`src/rtl/lamp_sequence_monitor.sv`:
```
// Safety checker between the traffic-light FSM and the lamp drivers.
// Forwards legal lamp vectors one cycle late; latches a fault code and flashes red on any violation.
module lamp_sequence_monitor #(
  parameter int MIN_GREEN  = 4,
  parameter int MIN_YELLOW = 2,
  parameter int MIN_RED    = 4,
  parameter int MAX_DWELL  = 64,
  parameter int FLASH_HALF = 4,
  parameter int CNT_W      = 8
) (
  input  logic       clk,
  input  logic       rst_n,
  input  logic [2:0] lights_in,
  input  logic       fault_clr,
  output logic [2:0] lamp_out,
  output logic       fault,
  output logic [1:0] fault_code
);

  localparam int FL_W = $clog2(2*FLASH_HALF + 1);
  localparam logic [2:0] RED = 3'b100, YEL = 3'b010, GRN = 3'b001, OFF = 3'b000;

  typedef enum logic [1:0] {INIT, TRACK, FAULT} state_t;

  state_t            state, nxt_state;
  logic [CNT_W-1:0]  dwell, nxt_dwell, min_cur;
  logic [FL_W-1:0]   flash, nxt_flash;
  logic [2:0]        nxt_lamp;
  logic              nxt_fault;
  logic [1:0]        nxt_code, viol;
  logic              one_hot, changed, pair_ok;

  always_ff @(posedge clk or negedge rst_n) begin
    if (!rst_n) begin
      state      <= INIT;
      lamp_out   <= RED;
      fault      <= 1'b0;
      fault_code <= 2'b00;
      dwell      <= '0;
      flash      <= '0;
    end else begin
      state      <= nxt_state;
      lamp_out   <= nxt_lamp;
      fault      <= nxt_fault;
      fault_code <= nxt_code;
      dwell      <= nxt_dwell;
      flash      <= nxt_flash;
    end
  end

  // Violation classifier, highest priority first; 00 means the sample is legal.
  always_comb begin
    one_hot = (lights_in == RED) || (lights_in == YEL) || (lights_in == GRN);
    changed = (lights_in != lamp_out);
    pair_ok = (lamp_out == GRN && lights_in == YEL) ||
              (lamp_out == YEL && lights_in == RED) ||
              (lamp_out == RED && lights_in == GRN);
    min_cur = lamp_out[0] ? CNT_W'(MIN_GREEN) :
              lamp_out[1] ? CNT_W'(MIN_YELLOW) : CNT_W'(MIN_RED);
    viol = 2'b00;
    if (!one_hot)                                   viol = 2'b01;
    else if (changed && !pair_ok)                   viol = 2'b10;
    else if (changed && dwell < min_cur)            viol = 2'b11;
    else if (!changed && dwell == CNT_W'(MAX_DWELL)) viol = 2'b11;
  end

  always_comb begin
    nxt_state = state;
    case (state)
      INIT:    if (lights_in == RED) nxt_state = TRACK;
      TRACK:   if (viol != 2'b00)    nxt_state = FAULT;
      FAULT:   if (fault_clr)        nxt_state = INIT;
      default: nxt_state = INIT;
    endcase
  end

  always_comb begin
    nxt_lamp  = lamp_out;
    nxt_fault = fault;
    nxt_code  = fault_code;
    nxt_dwell = dwell;
    nxt_flash = '0;
    case (state)
      INIT: begin
        nxt_lamp = RED;
        if (lights_in == RED) nxt_dwell = CNT_W'(1);
      end
      TRACK: begin
        if (viol != 2'b00) begin
          nxt_lamp  = RED;
          nxt_fault = 1'b1;
          nxt_code  = viol;
        end else begin
          nxt_lamp  = lights_in;
          nxt_dwell = changed ? CNT_W'(1) : dwell + CNT_W'(1);
        end
      end
      FAULT: begin
        if (fault_clr) begin
          nxt_lamp  = RED;
          nxt_fault = 1'b0;
          nxt_code  = 2'b00;
          nxt_dwell = '0;
        end else begin
          // flash counts cycles already spent in FAULT; the entry cycle is count 0
          nxt_flash = (flash == FL_W'(2*FLASH_HALF - 1)) ? '0 : flash + FL_W'(1);
          nxt_lamp  = (nxt_flash < FL_W'(FLASH_HALF)) ? RED : OFF;
        end
      end
      default: nxt_lamp = RED;
    endcase
  end

endmodule

```
`config.mk`:
```
export PLATFORM = asap7
export DESIGN_NAME = lamp_sequence_monitor
export DESIGN_NICKNAME = d
export VERILOG_FILES = /design/src/rtl/lamp_sequence_monitor.sv
export SDC_FILE = /design/constraint.sdc
export NUM_CORES = 1
export LEC_CHECK = 0
export BUFFER_PORTS_ARGS = -buffer_cell BUFx2_ASAP7_75t_R
export CORE_ASPECT_RATIO = 2
export CORE_MARGIN = 0.75
export CORE_UTILIZATION = 51
export CORNER = TC
export DETAILED_ROUTE_END_ITERATION = 6
export GPL_TIMING_DRIVEN = 0
export PLACE_DENSITY = 0.84
export SYNTH_ARGS = -nofsm -noshare
export SYNTH_HDL_FRONTEND = slang
export SYNTH_SLANG_ARGS = --single-unit
```
`constraint.sdc`:
```
# times in ps, capacitances in fF
create_clock -name clk -period 260 [get_ports clk]
set_input_delay 39 -clock clk [delete_from_list [all_inputs] [get_ports clk]]
set_output_delay 39 -clock clk [all_outputs]
set_load 5 [all_outputs]
```
[Word level (Yosys, flattened, before mapping)]
Cells that the tools add are included.
Word-level totals
  flip-flop bits (word level): 20
  input bits: 6
  output and inout bits: 6
  word-level logic and storage cells: 71
Cells by class
  $add $sub $neg: 2
  magnitude comparators: 2
  eq/ne operators: 15
  mux-type cells: 27
  reduce and logical (&&, ||, !) cells: 19
Operator list (count)
  8-bit 2-to-1 mux: 4
  8-bit case mux with 3 select lines: 1
  2-bit 2-to-1 mux: 8
  3-bit 2-to-1 mux: 5
  4-bit 2-to-1 mux: 3
  8-bit by 1-bit adder with 8-bit output, second input constant: 1
  8-bit by 7-bit equality test with 1-bit output, second input constant: 1
  8-bit by 3-bit less-than comparator with 1-bit output: 1
  2-bit inequality test, second input constant: 4
  3-bit by 1-bit equality test with 1-bit output, second input constant: 2
  3-bit by 2-bit equality test with 1-bit output, second input constant: 2
  3-bit equality test, second input constant: 2
  1-bit logical AND: 6
  2-bit case mux with 3 select lines: 1
  3-bit case mux with 2 select lines: 1
  3-bit AND reduction: 2
  4-bit by 1-bit adder with 4-bit output, second input constant: 1
  4-bit by 3-bit equality test with 1-bit output, second input constant: 1
  1-bit logical OR: 4
  4-bit by 3-bit less-than comparator with 1-bit output, second input constant: 1
  2-bit case mux with 2 select lines: 1
  4-bit AND reduction: 1
  2-bit nonzero test: 2
  3-bit inequality test: 1
  7 further kinds: 9

[Depth between registers and ports, before layout]
Gate-level depths: netlist of the first run.
  depth after elaboration: 11
  gate-level depth with buffers: 7
  mapped depth without buffers: 6

[Least setup slack after synthesis of the first run]
OpenSTA, ideal clock, no wires.
  path type: flip-flop to flip-flop
  start: register lamp_out[1]
  end: register dwell[7]
  library setup time: 21.5 ps
  data arrival time: 259.4 ps
  setup slack: -21.0 ps
  cell stages (with the launch flop): 7
  buffers on the path: 0
  cells stage by stage: DFFASRHQNx1 > INVx2 > OR4x2 > AO21x1 > AOI22x1 > AND2x2 > AO32x1
Between the ends
  word-level cells in the longest chain between the ends: 11
RTL lines
  start: declaration: line 15  | output logic [2:0] lamp_out,
  start signal: assignment: line 43  | lamp_out <= nxt_lamp;
  parallel branches: the longest is 11 deep, another holds 8-bit by 3-bit less-than comparator with 1-bit output
  end signal: assignment: line 46  | dwell <= nxt_dwell;
  end: declaration: line 26  | logic [CNT_W-1:0] dwell, nxt_dwell, min_cur;
Several ways; the timed one is not identified. The select of a mux whose other input is x is not followed.
A chain may end at the register's enable or synchronous reset.

[Final worst setup path of the first run]
  start: register lamp_out[0]
  end: register dwell[4]
Between the ends
  word-level cells in the longest chain between the ends: 11
RTL lines
  parallel branches: the longest is 11 deep, another holds 8-bit by 3-bit less-than comparator with 1-bit output
Several ways; the timed one is not identified. The select of a mux whose other input is x is not followed.

==> results.txt, run 1 <==
- Number of I/O port buffers: 11
- Area share of the leading cell type in the synthesized netlist: 40.0%
* Final worst-path cycle share: 110%
- Power comes to 0.281 mW.
- Cell Area, Synth: 19.0 um^2
* Layout cell share with drive strength beyond 1: 31.3%
* CTS Buf Count: 3
* Area of the multi-input gates: 10.6 um^2
- Setup repair after global routing could not meet its margin everywhere.
* Setup_tns: -314 ps
* Synth warnings: 1
- Diodes inserted: 0
- Data arrival at the endpoint of the critical path: 319 ps
* Via count of the first global-routing pass: 1,467
- After the last flow step, the layout net total stands at 189.
* Pin slew with the least headroom to its limit: 86.9 ps
- Worst slew slack as a fraction of its limit: 72.8%
* Post-layout worst setup margin: -26.9 ps
- Along the worst path, the maximum fanout reaches 5.
* Sink count of the clock tree: 20
- Critical path launch point type: flip-flop
- Per report_power, the sequential group accounts for 34.5% of the total.
- Reported leakage power: 17.9 nW
- At the end of routability-driven placement, the weighted congestion stood at 0.556.
- Floorplan row count: 31
* Fin. max-slew vios: 0
- Core region area: 35.7 um^2
* Design Area, Final: 23.9 um^2
* Average wire length per cell after detail routing: 1.48 um
- In the global route stage, overall resource usage came out at 8.32%.
- Chip Width: 5.81 um
* M3 wirelength from detailed routing: 214 um
- Once detail routing completed, the nets flagged for antenna violations numbered 0.
* Pin count of the biggest net entering global routing: 21
- Timing would allow up to 3.49 GHz.
* Total routed wire length on the M2 layer: 106 um
- The hold violation count in the final report was 0.
- Fill cell count: 189
- Setup Crit Path Kind: reg -> reg
- Pre-CTS worst setup slack: -38.7 ps
- In this run the cell area measured after placement is 22.4 um^2.
- On the worst path, the slowest cell contributes a delay of 78 ps.
* Final global-route overflow total: 0
* Violations in the final reports: setup timing
- In the routed design, unresolved DRC markers number 0.
* Status: complete, but fails checks
* Top Ports: 12
- Worst clock skew on the final layout: 4.03 ps
- Most used flip-flop cell after synthesis: DFFASRHQNx1_ASAP7_75t_R
- Share of total power in combinational logic: 46.8%
* Wire length of the first global-routing pass: 617 um
* DR WL M4: 23 um
- For this configuration, the core starts out at a cell density of 53.1%.
* Mean instance size in the synthesized netlist: 0.137 um^2
* Max VDD drop: 5.43 mV
- Clock period minus worst slack: 287 ps
- The clock passes through at most 2 buffers.
- Setup violation total in the final timing report: 16
- Reported net switching power: 0.120 mW
- The cell sitting at the root of the clock tree is a BUFx2_ASAP7_75t_R.
* Dominant cell type by area after synthesis: DFFASRHQNx1_ASAP7_75t_R
* FF+latch count, synth: 20
- In this run the power density over the cells is 11,700 nW/um^2.
- TritonCTS built the clock tree.
- The internal power of the cells totals 0.161 mW.
- Via count: 1,417
- Required time of the critical path: 292 ps
- For this run, the detailed router's first-pass iteration total came to 4.
- Crit-path slowest cell: DFFASRHQNx1_ASAP7_75t_R
- Commonest cells after routing, fill and taps aside: DFFASRHQNx1_ASAP7_75t_R, TIEHIx1_ASAP7_75t_R, BUFx2_ASAP7_75t_R
- Fraction of registers with async set/reset: 100%
* Number of cells produced by synthesis: 138
* Number of H-tree branching levels: 1
- Cell types with the largest area share after synthesis: DFFASRHQNx1_ASAP7_75t_R, NAND2x1_ASAP7_75t_R, OR3x1_ASAP7_75t_R
- In this run, the number of DRC markers left after iteration 0 of detailed routing was 31.
- Drt total wl: 360 um
* Count of distinct cell types in the synthesized netlist: 33
- The area growth from synthesis to layout is 26.2%.
- The signal on the critical path passes through XOR2x2 -> AND5x1 -> AO21x2 -> AO22x2 -> OR3x1 -> AO32x1.
- Clock share of power: 18.6%
- # Max-Cap Violations: 0
* Vias per inst: 5.81
* Clock slew at the register clock pins of the worst setup and hold paths: 34 ps
- After legalization and detailed placement, the total HPWL measured 271 um.
- Die Footprint: 58.8 um^2
- Latest clock arrival within the worst-skew pair: 47 ps
- Die span in y: 10.1 um
- Net switching is 42.8% of the power.
- Area taken by flip-flops and latches: 7.58 um^2
- The worst hold path belongs to the class in -> async.
- The worst setup path is captured at a flip-flop.
- Summing the sequential cell areas from Yosys gives 40.0% of the chip area.
-- worst paths after layout --
check | cells past startpoint | slack (ps) | from | endpoint
min reg2reg | 1 | 56 | flash[3] | flash[3]
min | 2 | 12 | rst_n | state[1]
max reg2reg | 6 | -27 | lamp_out[0] | dwell[4]
max in group asynchronous | 2 | 200 | rst_n | lamp_out[2]
max | 6 | -27 | lamp_out[0] | dwell[4]
min in group clk | 2 | 15 | lights_in[0] | lamp_out[0]
-- routing by layer --
layer  global-route usage, %  part of all wire [%]  vias up
M7                         0                     0        -
M6                         0                     0        0
M5                      4.22                   4.7        0
M4                      1.23                   6.4       18
M3                      19.9                    59       78
M2                      14.7                    29      765
M1                         -                     -      556
-- cell usage after synthesis (2+ instances only) --
cell	instances
AND4x1_ASAP7_75t_R	5
INVx1_ASAP7_75t_R	15
INVx2_ASAP7_75t_R	2
DFFASRHQNx1_ASAP7_75t_R	20
OAI21x1_ASAP7_75t_R	5
OR3x1_ASAP7_75t_R	11
AO32x1_ASAP7_75t_R	4
AND5x1_ASAP7_75t_R	2
NAND2x1_ASAP7_75t_R	12
OR4x1_ASAP7_75t_R	4
AO21x1_ASAP7_75t_R	10
OR4x2_ASAP7_75t_R	2
XOR2x2_ASAP7_75t_R	4
AND3x1_ASAP7_75t_R	7
AND2x2_ASAP7_75t_R	9
OA21x2_ASAP7_75t_R	4
AOI21x1_ASAP7_75t_R	3
NOR2x1_ASAP7_75t_R	3
XNOR2x2_ASAP7_75t_R	2
-- power groups by stage --
stage | sequential (mW) | combinational (mW) | clock [mW]
after CTS | 0.0972 | 0.131 | 0.0528
after detailed placement | 0.102 | 0.123 | 0
after global routing | 0.0987 | 0.138 | 0.0562
final | 0.0969 | 0.131 | 0.0523
after floorplan | 0.0996 | 0.102 | 0
after global placement | 0.102 | 0.122 | 0
-- state kept, by name (all words and copies together) (netlist names) --
signal      cells
lamp_out        3
state           2
dwell           8
fault           1
fault_code      2
flash           4
-- repair_timing --
item,4_1_cts,5_1_grt
resized for setup,4,0
setup buffers,8,1
hold buffers,1,0
cloned,0,0
endpoints found under the setup margin,16,16
hold endpoints to repair,19,0
pin swaps,11,9
-- through the flow --
stage                     utilization (%)  hold slack, ps  instances
after floorplan                         -            12.3        157
after global placement               62.7            54.3        230
after detailed placement             62.7            54.4        230
after CTS                            66.8            12.3        243
after global routing                 67.0            9.88        244
final                                67.0            12.1        244
-- final cells by class --
class | instances | share of cell area [%]
well taps | 62 | 7.56
tie cells | 20 | 3.66
repair buffers | 21 | 7.19
flip-flops and latches | 20 | 31.7
multi-input cells | 98 | 44.1
inverters | 17 | 3.23
clock buffers | 4 | 1.65
plain buffers | 2 | 0.914
-- worst max-delay path, delay by kind of cell, from the launching register on --
family | cells | cell delay (ps)
AOI/OAI and AO/OA | 3 | 78
xor gates and xnor gates | 1 | 50
DFF | 1 | 78
and+or+nand+nor | 2 | 65
-- cell families after synthesis --
group / Yosys count / synth area share [%]
xor gates and xnor gates: 7 / 6.00
and+or+nand+nor: 57 / 28.0
DFF: 20 / 40.0
other: 1 / 0.231
buffers and inverters: 19 / 5.23
AOI/OAI and AO/OA: 34 / 20.5
No activity file was read; power rests on OpenSTA's default activity.
==> run 2, diff against run 1 <==
--- a/config.mk
+++ b/config.mk
@@ -5,7 +5,8 @@
 export SDC_FILE = /design/constraint.sdc
 export NUM_CORES = 1
 export LEC_CHECK = 0
-export BUFFER_PORTS_ARGS = -buffer_cell BUFx2_ASAP7_75t_R
+export BUFFER_PORTS_ARGS = -buffer_cell BUFx3_ASAP7_75t_R
+export CAP_MARGIN = 20
 export CORE_ASPECT_RATIO = 2
 export CORE_MARGIN = 0.75
 export CORE_UTILIZATION = 51
==> run 2 against run 1 <==
Clock-buffer cell count unchanged. Sequential share of layout area up 0.21 points. Critical endpoint is now lamp_out[1]. Highest routed layer unchanged. Hold slack worse by 9.3 ps. Cell count down 1.2%. Sequential cell count unchanged. The run still ends with setup timing unresolved.
==> results.txt, run 2 (synthesized netlist as in run 1, its figures left out) <==
- M3 usage: 21.3% (+1.4 points)
- Total routed wire length on the M2 layer: 112 um (+5.7%)
* Buffer type at the clock tree root: BUFx2_ASAP7_75t_R
- Reported leakage power: 17.6 nW (-1.6%)
* Worst clock skew on the final layout: 4.37 ps (+0.336 ps)
- The die outline height was 10.1 um (unchanged).
- The number of maximum-capacitance violations was 0 (unchanged).
* Drt total wl: 356 um (-1.1%)
- The hold violation count in the final report is 0 (unchanged).
- Max VDD drop: 4.67 mV (-14%)
- The effective utilization at floorplan came to 53.1% (unchanged).
* Final nets: 186 (-1.6%)
* Critical path endpoint category: flip-flop
- The total length of routed M4 wires is 18 um (-22%).
- Global placer's final weighted congestion: 0.548 (-1.4%)
- TritonCTS built the clock tree.
- Setup Crit Path Kind: reg -> reg
* Setup_tns: -271 ps (+43.2 ps)
- Required time of the critical path: 295 ps (+3 ps)
- The per-cell routed wire length is 1.48 um (+0.12%).
- The maximum clock insertion buffer count was 2 (unchanged).
- Chip Width: 5.81 um (unchanged)
- Reg2reg path depth: 6 (unchanged)
- Synth-to-layout area growth: 25.4%
- The total setup violations reported at the end of the flow is 16 (unchanged).
* Die Footprint: 58.8 um^2 (unchanged)
- The pin count of the biggest net entering global routing came to 21 (unchanged).
- Wire length of the first global-routing pass: 629 um (+1.9%)
- The M4 capacity usage during global routing came to 1.66% (+0.43 points).
- Setup repair after global routing could not meet its margin everywhere.
* Total GRT Usage: 8.29% (-0.024 points)
- The H-tree depth came to 1 (unchanged).
* Via count of the first global-routing pass: 1,465 (-0.14%)
* FMAX: 3.51 GHz (+0.62%)
- Via count: 1,423 (+0.42%)
- Final worst-path cycle share: 110% (-0.68 points)
- Post-DP HPWL: 271 um (+0.15%)
- The slew at the pin closest to its max-slew limit is 63.4 ps (-23.5 ps).
* Sink count of the clock tree: 20 (unchanged)
* Commonest cells after routing, fill and taps aside: DFFASRHQNx1_ASAP7_75t_R, TIEHIx1_ASAP7_75t_R, BUFx3_ASAP7_75t_R
- Largest register by flop count: dwell
* Top fanout value on the critical path: 7 (+2)
- Top flop regs: dwell x8, flash x4, lamp_out x3
* Post-layout worst setup margin: -25.1 ps (+1.77 ps)
- Class of the tightest hold or removal check: in -> async
- The first-pass detailed-route iteration total was 3 (-1).
* CTS Buf Count: 3 (unchanged)
- Clock slew at the register clock pins of the worst setup and hold paths: 35 ps (about the same)
* Critical path launch point type: flip-flop
- Floorplan row count: 31 (unchanged)
* Drt initial violations: 24 (-23%)
- Clock period minus worst slack: 285 ps (-1.77 ps)
- Core region area: 35.7 um^2 (unchanged)
- The data arrival time of the critical path is 320 ps (about the same).
- Fin. max-slew vios: 0 (unchanged)
- The number of top-level pins came to 12 (unchanged).
- Share of the core filled with cells in the final layout: 66.6% (-0.45 points)
- M2 global-route usage: 14.0% (-0.65 points)
- The number of filler instances in the final layout is 189 (unchanged).
* Vias per inst: 5.90 (+1.7%)
- The length of routed M3 wiring came to 216 um (+0.93%).
- The final reports fail on setup timing.
* Number of I/O port buffers: 11 (unchanged)
* Diodes inserted: 0 (unchanged)
* Number of flip-flops in the largest register: 8 (unchanged)
- Post-DRT Antenna Nets: 0 (unchanged)
* Cell Pwr Density: 12,000 nW/um^2 (+2.4%)
- The run finished, with violations left.
* Final global-route overflow total: 0 (unchanged)
- Latest clock arrival within the worst-skew pair: 47 ps (about the same)
* Top Usage Layer GRT: M3
- Post-detailed-route DRC marker count: 0 (unchanged)
- The normalized max-slew margin is 80.2% (+7.4 points).
- The fraction of final layout cells with drive strength greater than 1 was 30.2% (-1.2 points).
[run 2: path summary, 6_finish.rpt]
kind | startpoint | endpoint | slack, ps
hold / removal | rst_n | fault | 3
hold reg to reg | fault | fault | 56
setup / recovery | lamp_out[0] | lamp_out[1] | -25
max in group asynchronous | rst_n | lamp_out[2] | 215
min in group clk | lights_in[0] | lamp_out[0] | 10
setup reg to reg | lamp_out[0] | lamp_out[1] | -25
[run 2: stage by stage]
| step | power, mW | hold slack (ps) | instances | worst slack, ps | cell area [um^2] |
|---|---|---|---|---|---|
| after floorplan | 0.202 | 12.3 | 157 | -18.1 | 19.8 |
| after global placement | 0.227 | 45.3 | 230 | -33.9 | 22.6 |
| after detailed placement | 0.229 | 45.3 | 230 | -36.0 | 22.6 |
| after CTS | 0.285 | 3.98 | 241 | -23.5 | 23.8 |
| after global routing | 0.297 | 2.34 | 241 | -31.8 | 23.8 |
| final | 0.285 | 2.78 | 241 | -25.1 | 23.8 |
[run 2: power breakdown]
group / total (mW) / switching, mW / internal [mW]
Combinational: 0.135 / 0.0784 / 0.0561
Sequential: 0.0983 / 0.0157 / 0.0826
Clock: 0.0527 / 0.0279 / 0.0248
Total: 0.285 / 0.122 / 0.164
[run 2: per-layer routing]
metal	vias to the layer above	part of all wire [%]
M7	-	0
M4	10	5.1
M3	67	61
M1	550	-
M2	796	31
M6	0	0
M5	0	2.2
[run 2: critical path: stages, from the launching register on]
cell	delay, ps
DFFASRHQNx1_ASAP7_75t_R	77
XOR2x2_ASAP7_75t_R	43
AND5x1_ASAP7_75t_R	24
AO21x2_ASAP7_75t_R	29
AOI22x1_ASAP7_75t_R	34
AND3x2_ASAP7_75t_R	43
AND2x2_ASAP7_75t_R	22
[run 2: repair_timing]
item | 4_1_cts | 5_1_grt
setup buffers | 6 | 0
resized for setup | 4 | 0
hold buffers | 1 | 0
pin swaps | 12 | 2
setup endpoints to repair | 16 | 16
endpoints found under the hold margin | 20 | 0
[run 2: final cells by class]
| type | instances | area, um^2 | area share [%] |
|---|---|---|---|
| plain buffers | 2 | 0.219 | 0.920 |
| clock buffers | 4 | 0.394 | 1.66 |
| inverters | 17 | 0.773 | 3.25 |
| multi-input cells | 98 | 10.6 | 44.4 |
| flip-flops and latches | 20 | 7.58 | 31.9 |
| well taps | 62 | 1.81 | 7.61 |
| tie cells | 20 | 0.875 | 3.68 |
| repair buffers | 18 | 1.56 | 6.56 |
==> run 3, diff against run 2 <==
--- a/config.mk
+++ b/config.mk
@@ -5,6 +5,8 @@
 export SDC_FILE = /design/constraint.sdc
 export NUM_CORES = 1
 export LEC_CHECK = 0
+export ABC_AREA = 1
+export ABC_CLOCK_PERIOD_IN_PS = 260
 export BUFFER_PORTS_ARGS = -buffer_cell BUFx3_ASAP7_75t_R
 export CAP_MARGIN = 20
 export CORE_ASPECT_RATIO = 2
==> run 3 against run 2 <==
Sequential cell count is the same. Register-to-register slack lost 9 ps. Clock skew grew 1.1 ps. Critical path depth grew 4. Via count grew 16%. Clock-buffer cell count shrank 1. Critical endpoint is now dwell[2]. Total power grew 17%. Largest cell class unchanged. Critical path type unchanged. Highest routed layer unchanged. The run still ends with setup timing unresolved.
==> results.txt, run 3 <==
- Sorting the synthesized cells by area gives the leading types as DFFASRHQNx1_ASAP7_75t_R, NAND3x1_ASAP7_75t_R, NAND2x1_ASAP7_75t_R.
* RSZ-0062 raised after global routing: yes
* End point of the critical path: dwell[2]
* Max VDD drop: 4.62 mV (-0.99%)
- The normalized max-slew margin came to 80.3% (about the same).
* Most common cell after layout, fill and taps aside: INVx1_ASAP7_75t_R
- Pin slew with the least headroom to its limit: 63.1 ps (-0.240 ps)
- The largest registers in the layout are dwell x8, flash x4, lamp_out x3.
- The number of flip-flops under the largest register name is 8 (unchanged).
- Floorplan row count: 35 (+13%)
- Global placer's final weighted congestion: 0.503 (-8.2%)
- FMAX: 3.40 GHz (-3.0%)
* Final global-route overflow total: 0 (unchanged)
* Worst clock skew on the final layout: 5.43 ps (+1.07 ps)
- Compared with the post-synthesis result, the final layout area differs by 22.3%.
- The share of synthesized registers carrying an async set or reset came to 100% (unchanged).
* Violations in the final reports: setup timing
- List of most frequent post-synthesis cells: INVx1_ASAP7_75t_R, NAND2x1_ASAP7_75t_R, DFFASRHQNx1_ASAP7_75t_R
- Average wire length per cell after detail routing: 1.32 um (-11%)
* Most used flip-flop cell after synthesis: DFFASRHQNx1_ASAP7_75t_R
- Pin count of the biggest net entering global routing: 21 (unchanged)
* Required time of the critical path: 291 ps (-4 ps)
* Core region area: 45.9 um^2 (+29%)
- The first-pass detailed-route iteration total came to 2 (-1).
* Number of cells produced by synthesis: 189 (+37%)
- In the post-synthesis netlist, the cell with the most instances is INVx1_ASAP7_75t_R.
- Die Footprint: 71.8 um^2 (+22%)
- The global-route wire length before repair came to 683 um (+8.6%).
- Commonest cells after routing, fill and taps aside: INVx1_ASAP7_75t_R, BUFx3_ASAP7_75t_R, NAND2x1_ASAP7_75t_R
* CTS tree: built
- The overall power was 0.335 mW (+17%).
- The global-route usage over all layers is 7.55% (-0.74 points).
- # Max-Cap Violations: 0 (unchanged)
- The count of yosys warnings during synthesis was 1 (unchanged).
* Layout cell share with drive strength beyond 1: 30.1% (-0.083 points)
- Max incr delay on CP: 68 ps (-9 ps)
- The startpoint identified for the worst register-to-register timing path is lamp_out[0].
* Part of the Yosys area used for sequential elements: 31.2% (-8.8 points)
* Dominant cell type by area after synthesis: DFFASRHQNx1_ASAP7_75t_R
* Status: complete, but fails checks
- The net count reported at finish is 243 (+31%).
- The post-detailed-route count of antenna-violating nets was 0 (unchanged).
- The minimum period implied by the final worst setup slack came to 294 ps (+8.93 ps).
- The final HPWL from detailed placement was 313 um (+15%).
- Pre-CTS worst setup slack: -63.7 ps (-27.8 ps)
- Class of the tightest hold or removal check: in -> async
* Via count: 1,653 (+16%)
- The iteration-0 DRC count of the detailed router is 37 (+54%).
- The H-tree depth came to 1 (unchanged).
- The number of global-route vias before repair is 1,600 (+9.2%).
* Latest clock arrival within the worst-skew pair: 49 ps (+2 ps)
- Critical path endpoint category: flip-flop
* Drt total wl: 403 um (+13%)
- Reg2reg path depth: 10 (+4)
- The data arrival time of the critical path is 325 ps (+5 ps).
- The detailed-route vias per instance is 5.40 (-8.5%).
* Number of I/O port buffers: 9 (-2)
* Diodes inserted: 0 (unchanged)
- Largest register by flop count: dwell
* Cell Area, Synth: 24.3 um^2 (+28%)
* CTS Buf Count: 3 (unchanged)
* Share of the core filled with cells in the final layout: 64.7% (-1.9 points)
- Ordered list of cells on the worst path: BUFx6f -> XOR2x2 -> NAND3x2 -> NAND2x1 -> NAND2x1 -> NOR3x1 -> AOI21x1 -> BUFx6f -> OAI21x1 -> NAND2x2
* Initial core utilization: 52.9% (-0.20 points)
- Final worst-path cycle share: 113% (+3.4 points)
* FF+latch count, synth: 20 (unchanged)
* Area share of the leading cell type in the synthesized netlist: 31.2% (-8.8 points)
- The number of distinct standard cells referenced by the synthesized netlist is 28 (-15%).
* Buffer type at the clock tree root: BUFx2_ASAP7_75t_R
* Top fanout value on the critical path: 8 (+1)
- In this run the worst setup path begins at lamp_out[0].
- The hold violation count in the final report came to 0 (unchanged).
- The die outline height came to 11.3 um (+11%).
- The die span in x was 6.38 um (+9.8%).
* Critical path launch point type: flip-flop
- The clock-pin slew reported for the worst setup and hold paths after clock tree synthesis was 38 ps (+3 ps).
* Post-detailed-route DRC marker count: 0 (unchanged)
- The number of clock sinks seen by CTS came to 20 (unchanged).
- The number of top-level pins came to 12 (unchanged).
- Maximum clock path buffer count: 2 (unchanged)
* Worst R2R Setup Slack: -34 ps (-9 ps)
* Mean instance size in the synthesized netlist: 0.129 um^2 (-6.4%)
- Setup violation total in the final timing report: 16 (unchanged)
- Fin. max-slew vios: 0 (unchanged)
- The worst setup slack after layout came to -34.0 ps (-8.93 ps).
- End of the worst register-to-register path: dwell[2]
- The slowest stage of the critical path belongs to the cell DFFASRHQNx1_ASAP7_75t_R.
* Reported leakage power: 23.0 nW (+30%)
- The critical path is of the reg -> reg type.
* Cell Pwr Density: 11,300 nW/um^2 (-6.2%)
## run 3: cell types whose count changed in the layout (fill, tap and decap cells not counted), moves of 5 or more
cell | before | now
NAND3x1_ASAP7_75t_R | 0 | 14
OAI21x1_ASAP7_75t_R | 5 | 14
AND4x1_ASAP7_75t_R | 5 | 0
INVx2_ASAP7_75t_R | 2 | 7
NOR2x1_ASAP7_75t_R | 3 | 18
NAND2x1_ASAP7_75t_R | 12 | 21
INVx1_ASAP7_75t_R | 15 | 28
OR3x1_ASAP7_75t_R | 11 | 1
BUFx3_ASAP7_75t_R | 17 | 23
NAND2x2_ASAP7_75t_R | 0 | 9
AND3x1_ASAP7_75t_R | 6 | 12
## run 3: layer usage
layer	GRT usage, %	routed length, um	vias up
M1	-	-	663
M2	12.6	115	910
M3	19.6	255	65
M4	1.05	21	15
M5	2.68	11	0
M6	0	0	0
M7	0	0	-
## run 3: worst min-delay path by stage
stage / startpoint / end / slack (ps)
2_1_floorplan: rst_n / lamp_out[2] / 12
3_3_place_gp: rst_n / dwell[7] / 46
3_5_place_dp: rst_n / dwell[7] / 46
4_1_cts: rst_n / dwell[7] / 2
5_1_grt: rst_n / dwell[6] / 1
6_report: rst_n / dwell[6] / 1
## run 3: metrics by stage
stage          TNS [ps]  hold slack, ps  cells  cell area (um^2)
3_5_place_dp       -635            45.9    287              28.0
5_1_grt            -578            1.11    306              29.7
3_3_place_gp       -610            46.1    287              28.0
2_1_floorplan      -345            12.3    208              25.1
6_report           -410            1.31    306              29.7
4_1_cts            -380            2.46    306              29.7
## run 3: area by class of cell
type | count | area, um^2
tie | 20 | 0.875
clock inverter | 1 | 0.0729
timing repair inverter | 1 | 0.0583
timing repair buffer | 24 | 2.14
clock buffer | 3 | 0.219
tap | 70 | 2.04
sequential | 20 | 7.58
multi-input combinational | 125 | 14.2
buffer | 6 | 0.744
inverter | 36 | 1.74
fill | 261 | 16.2
## run 3: timing repair
| item | in CTS | in global routing |
|---|---|---|
| hold endpoints to repair | 20 | 0 |
| hold buffers | 1 | 0 |
| resized for setup | 4 | 0 |
| gates cloned | 1 | 0 |
| pin swaps | 16 | 4 |
| setup endpoints to repair | 16 | 16 |
| setup buffers | 14 | 0 |
## run 3: cell families after synthesis
group / synth area share, %
flops: 31.2
buf+inv: 10.2
simple gates: 38.1
xor+xnor: 5.28
other cells: 0.180
compound gates: 15.0
## run 3: worst max-delay path, delay by kind of cell (launching register included)
family | cells | cell delay, ps
AO/OA/AOI/OAI | 2 | 32
XOR/XNOR | 1 | 36
buffers and inverters | 2 | 51
flip-flops | 1 | 68
AND/OR/NAND/NOR | 5 | 86
## run 3: report_power, final
group | leakage, nW | total (mW) | internal, mW | switching [mW]
Combinational | 19.6 | 0.200 | 0.0733 | 0.127
Sequential | 3.06 | 0.0909 | 0.0827 | 0.00819
Clock | 0.281 | 0.0437 | 0.0136 | 0.0301
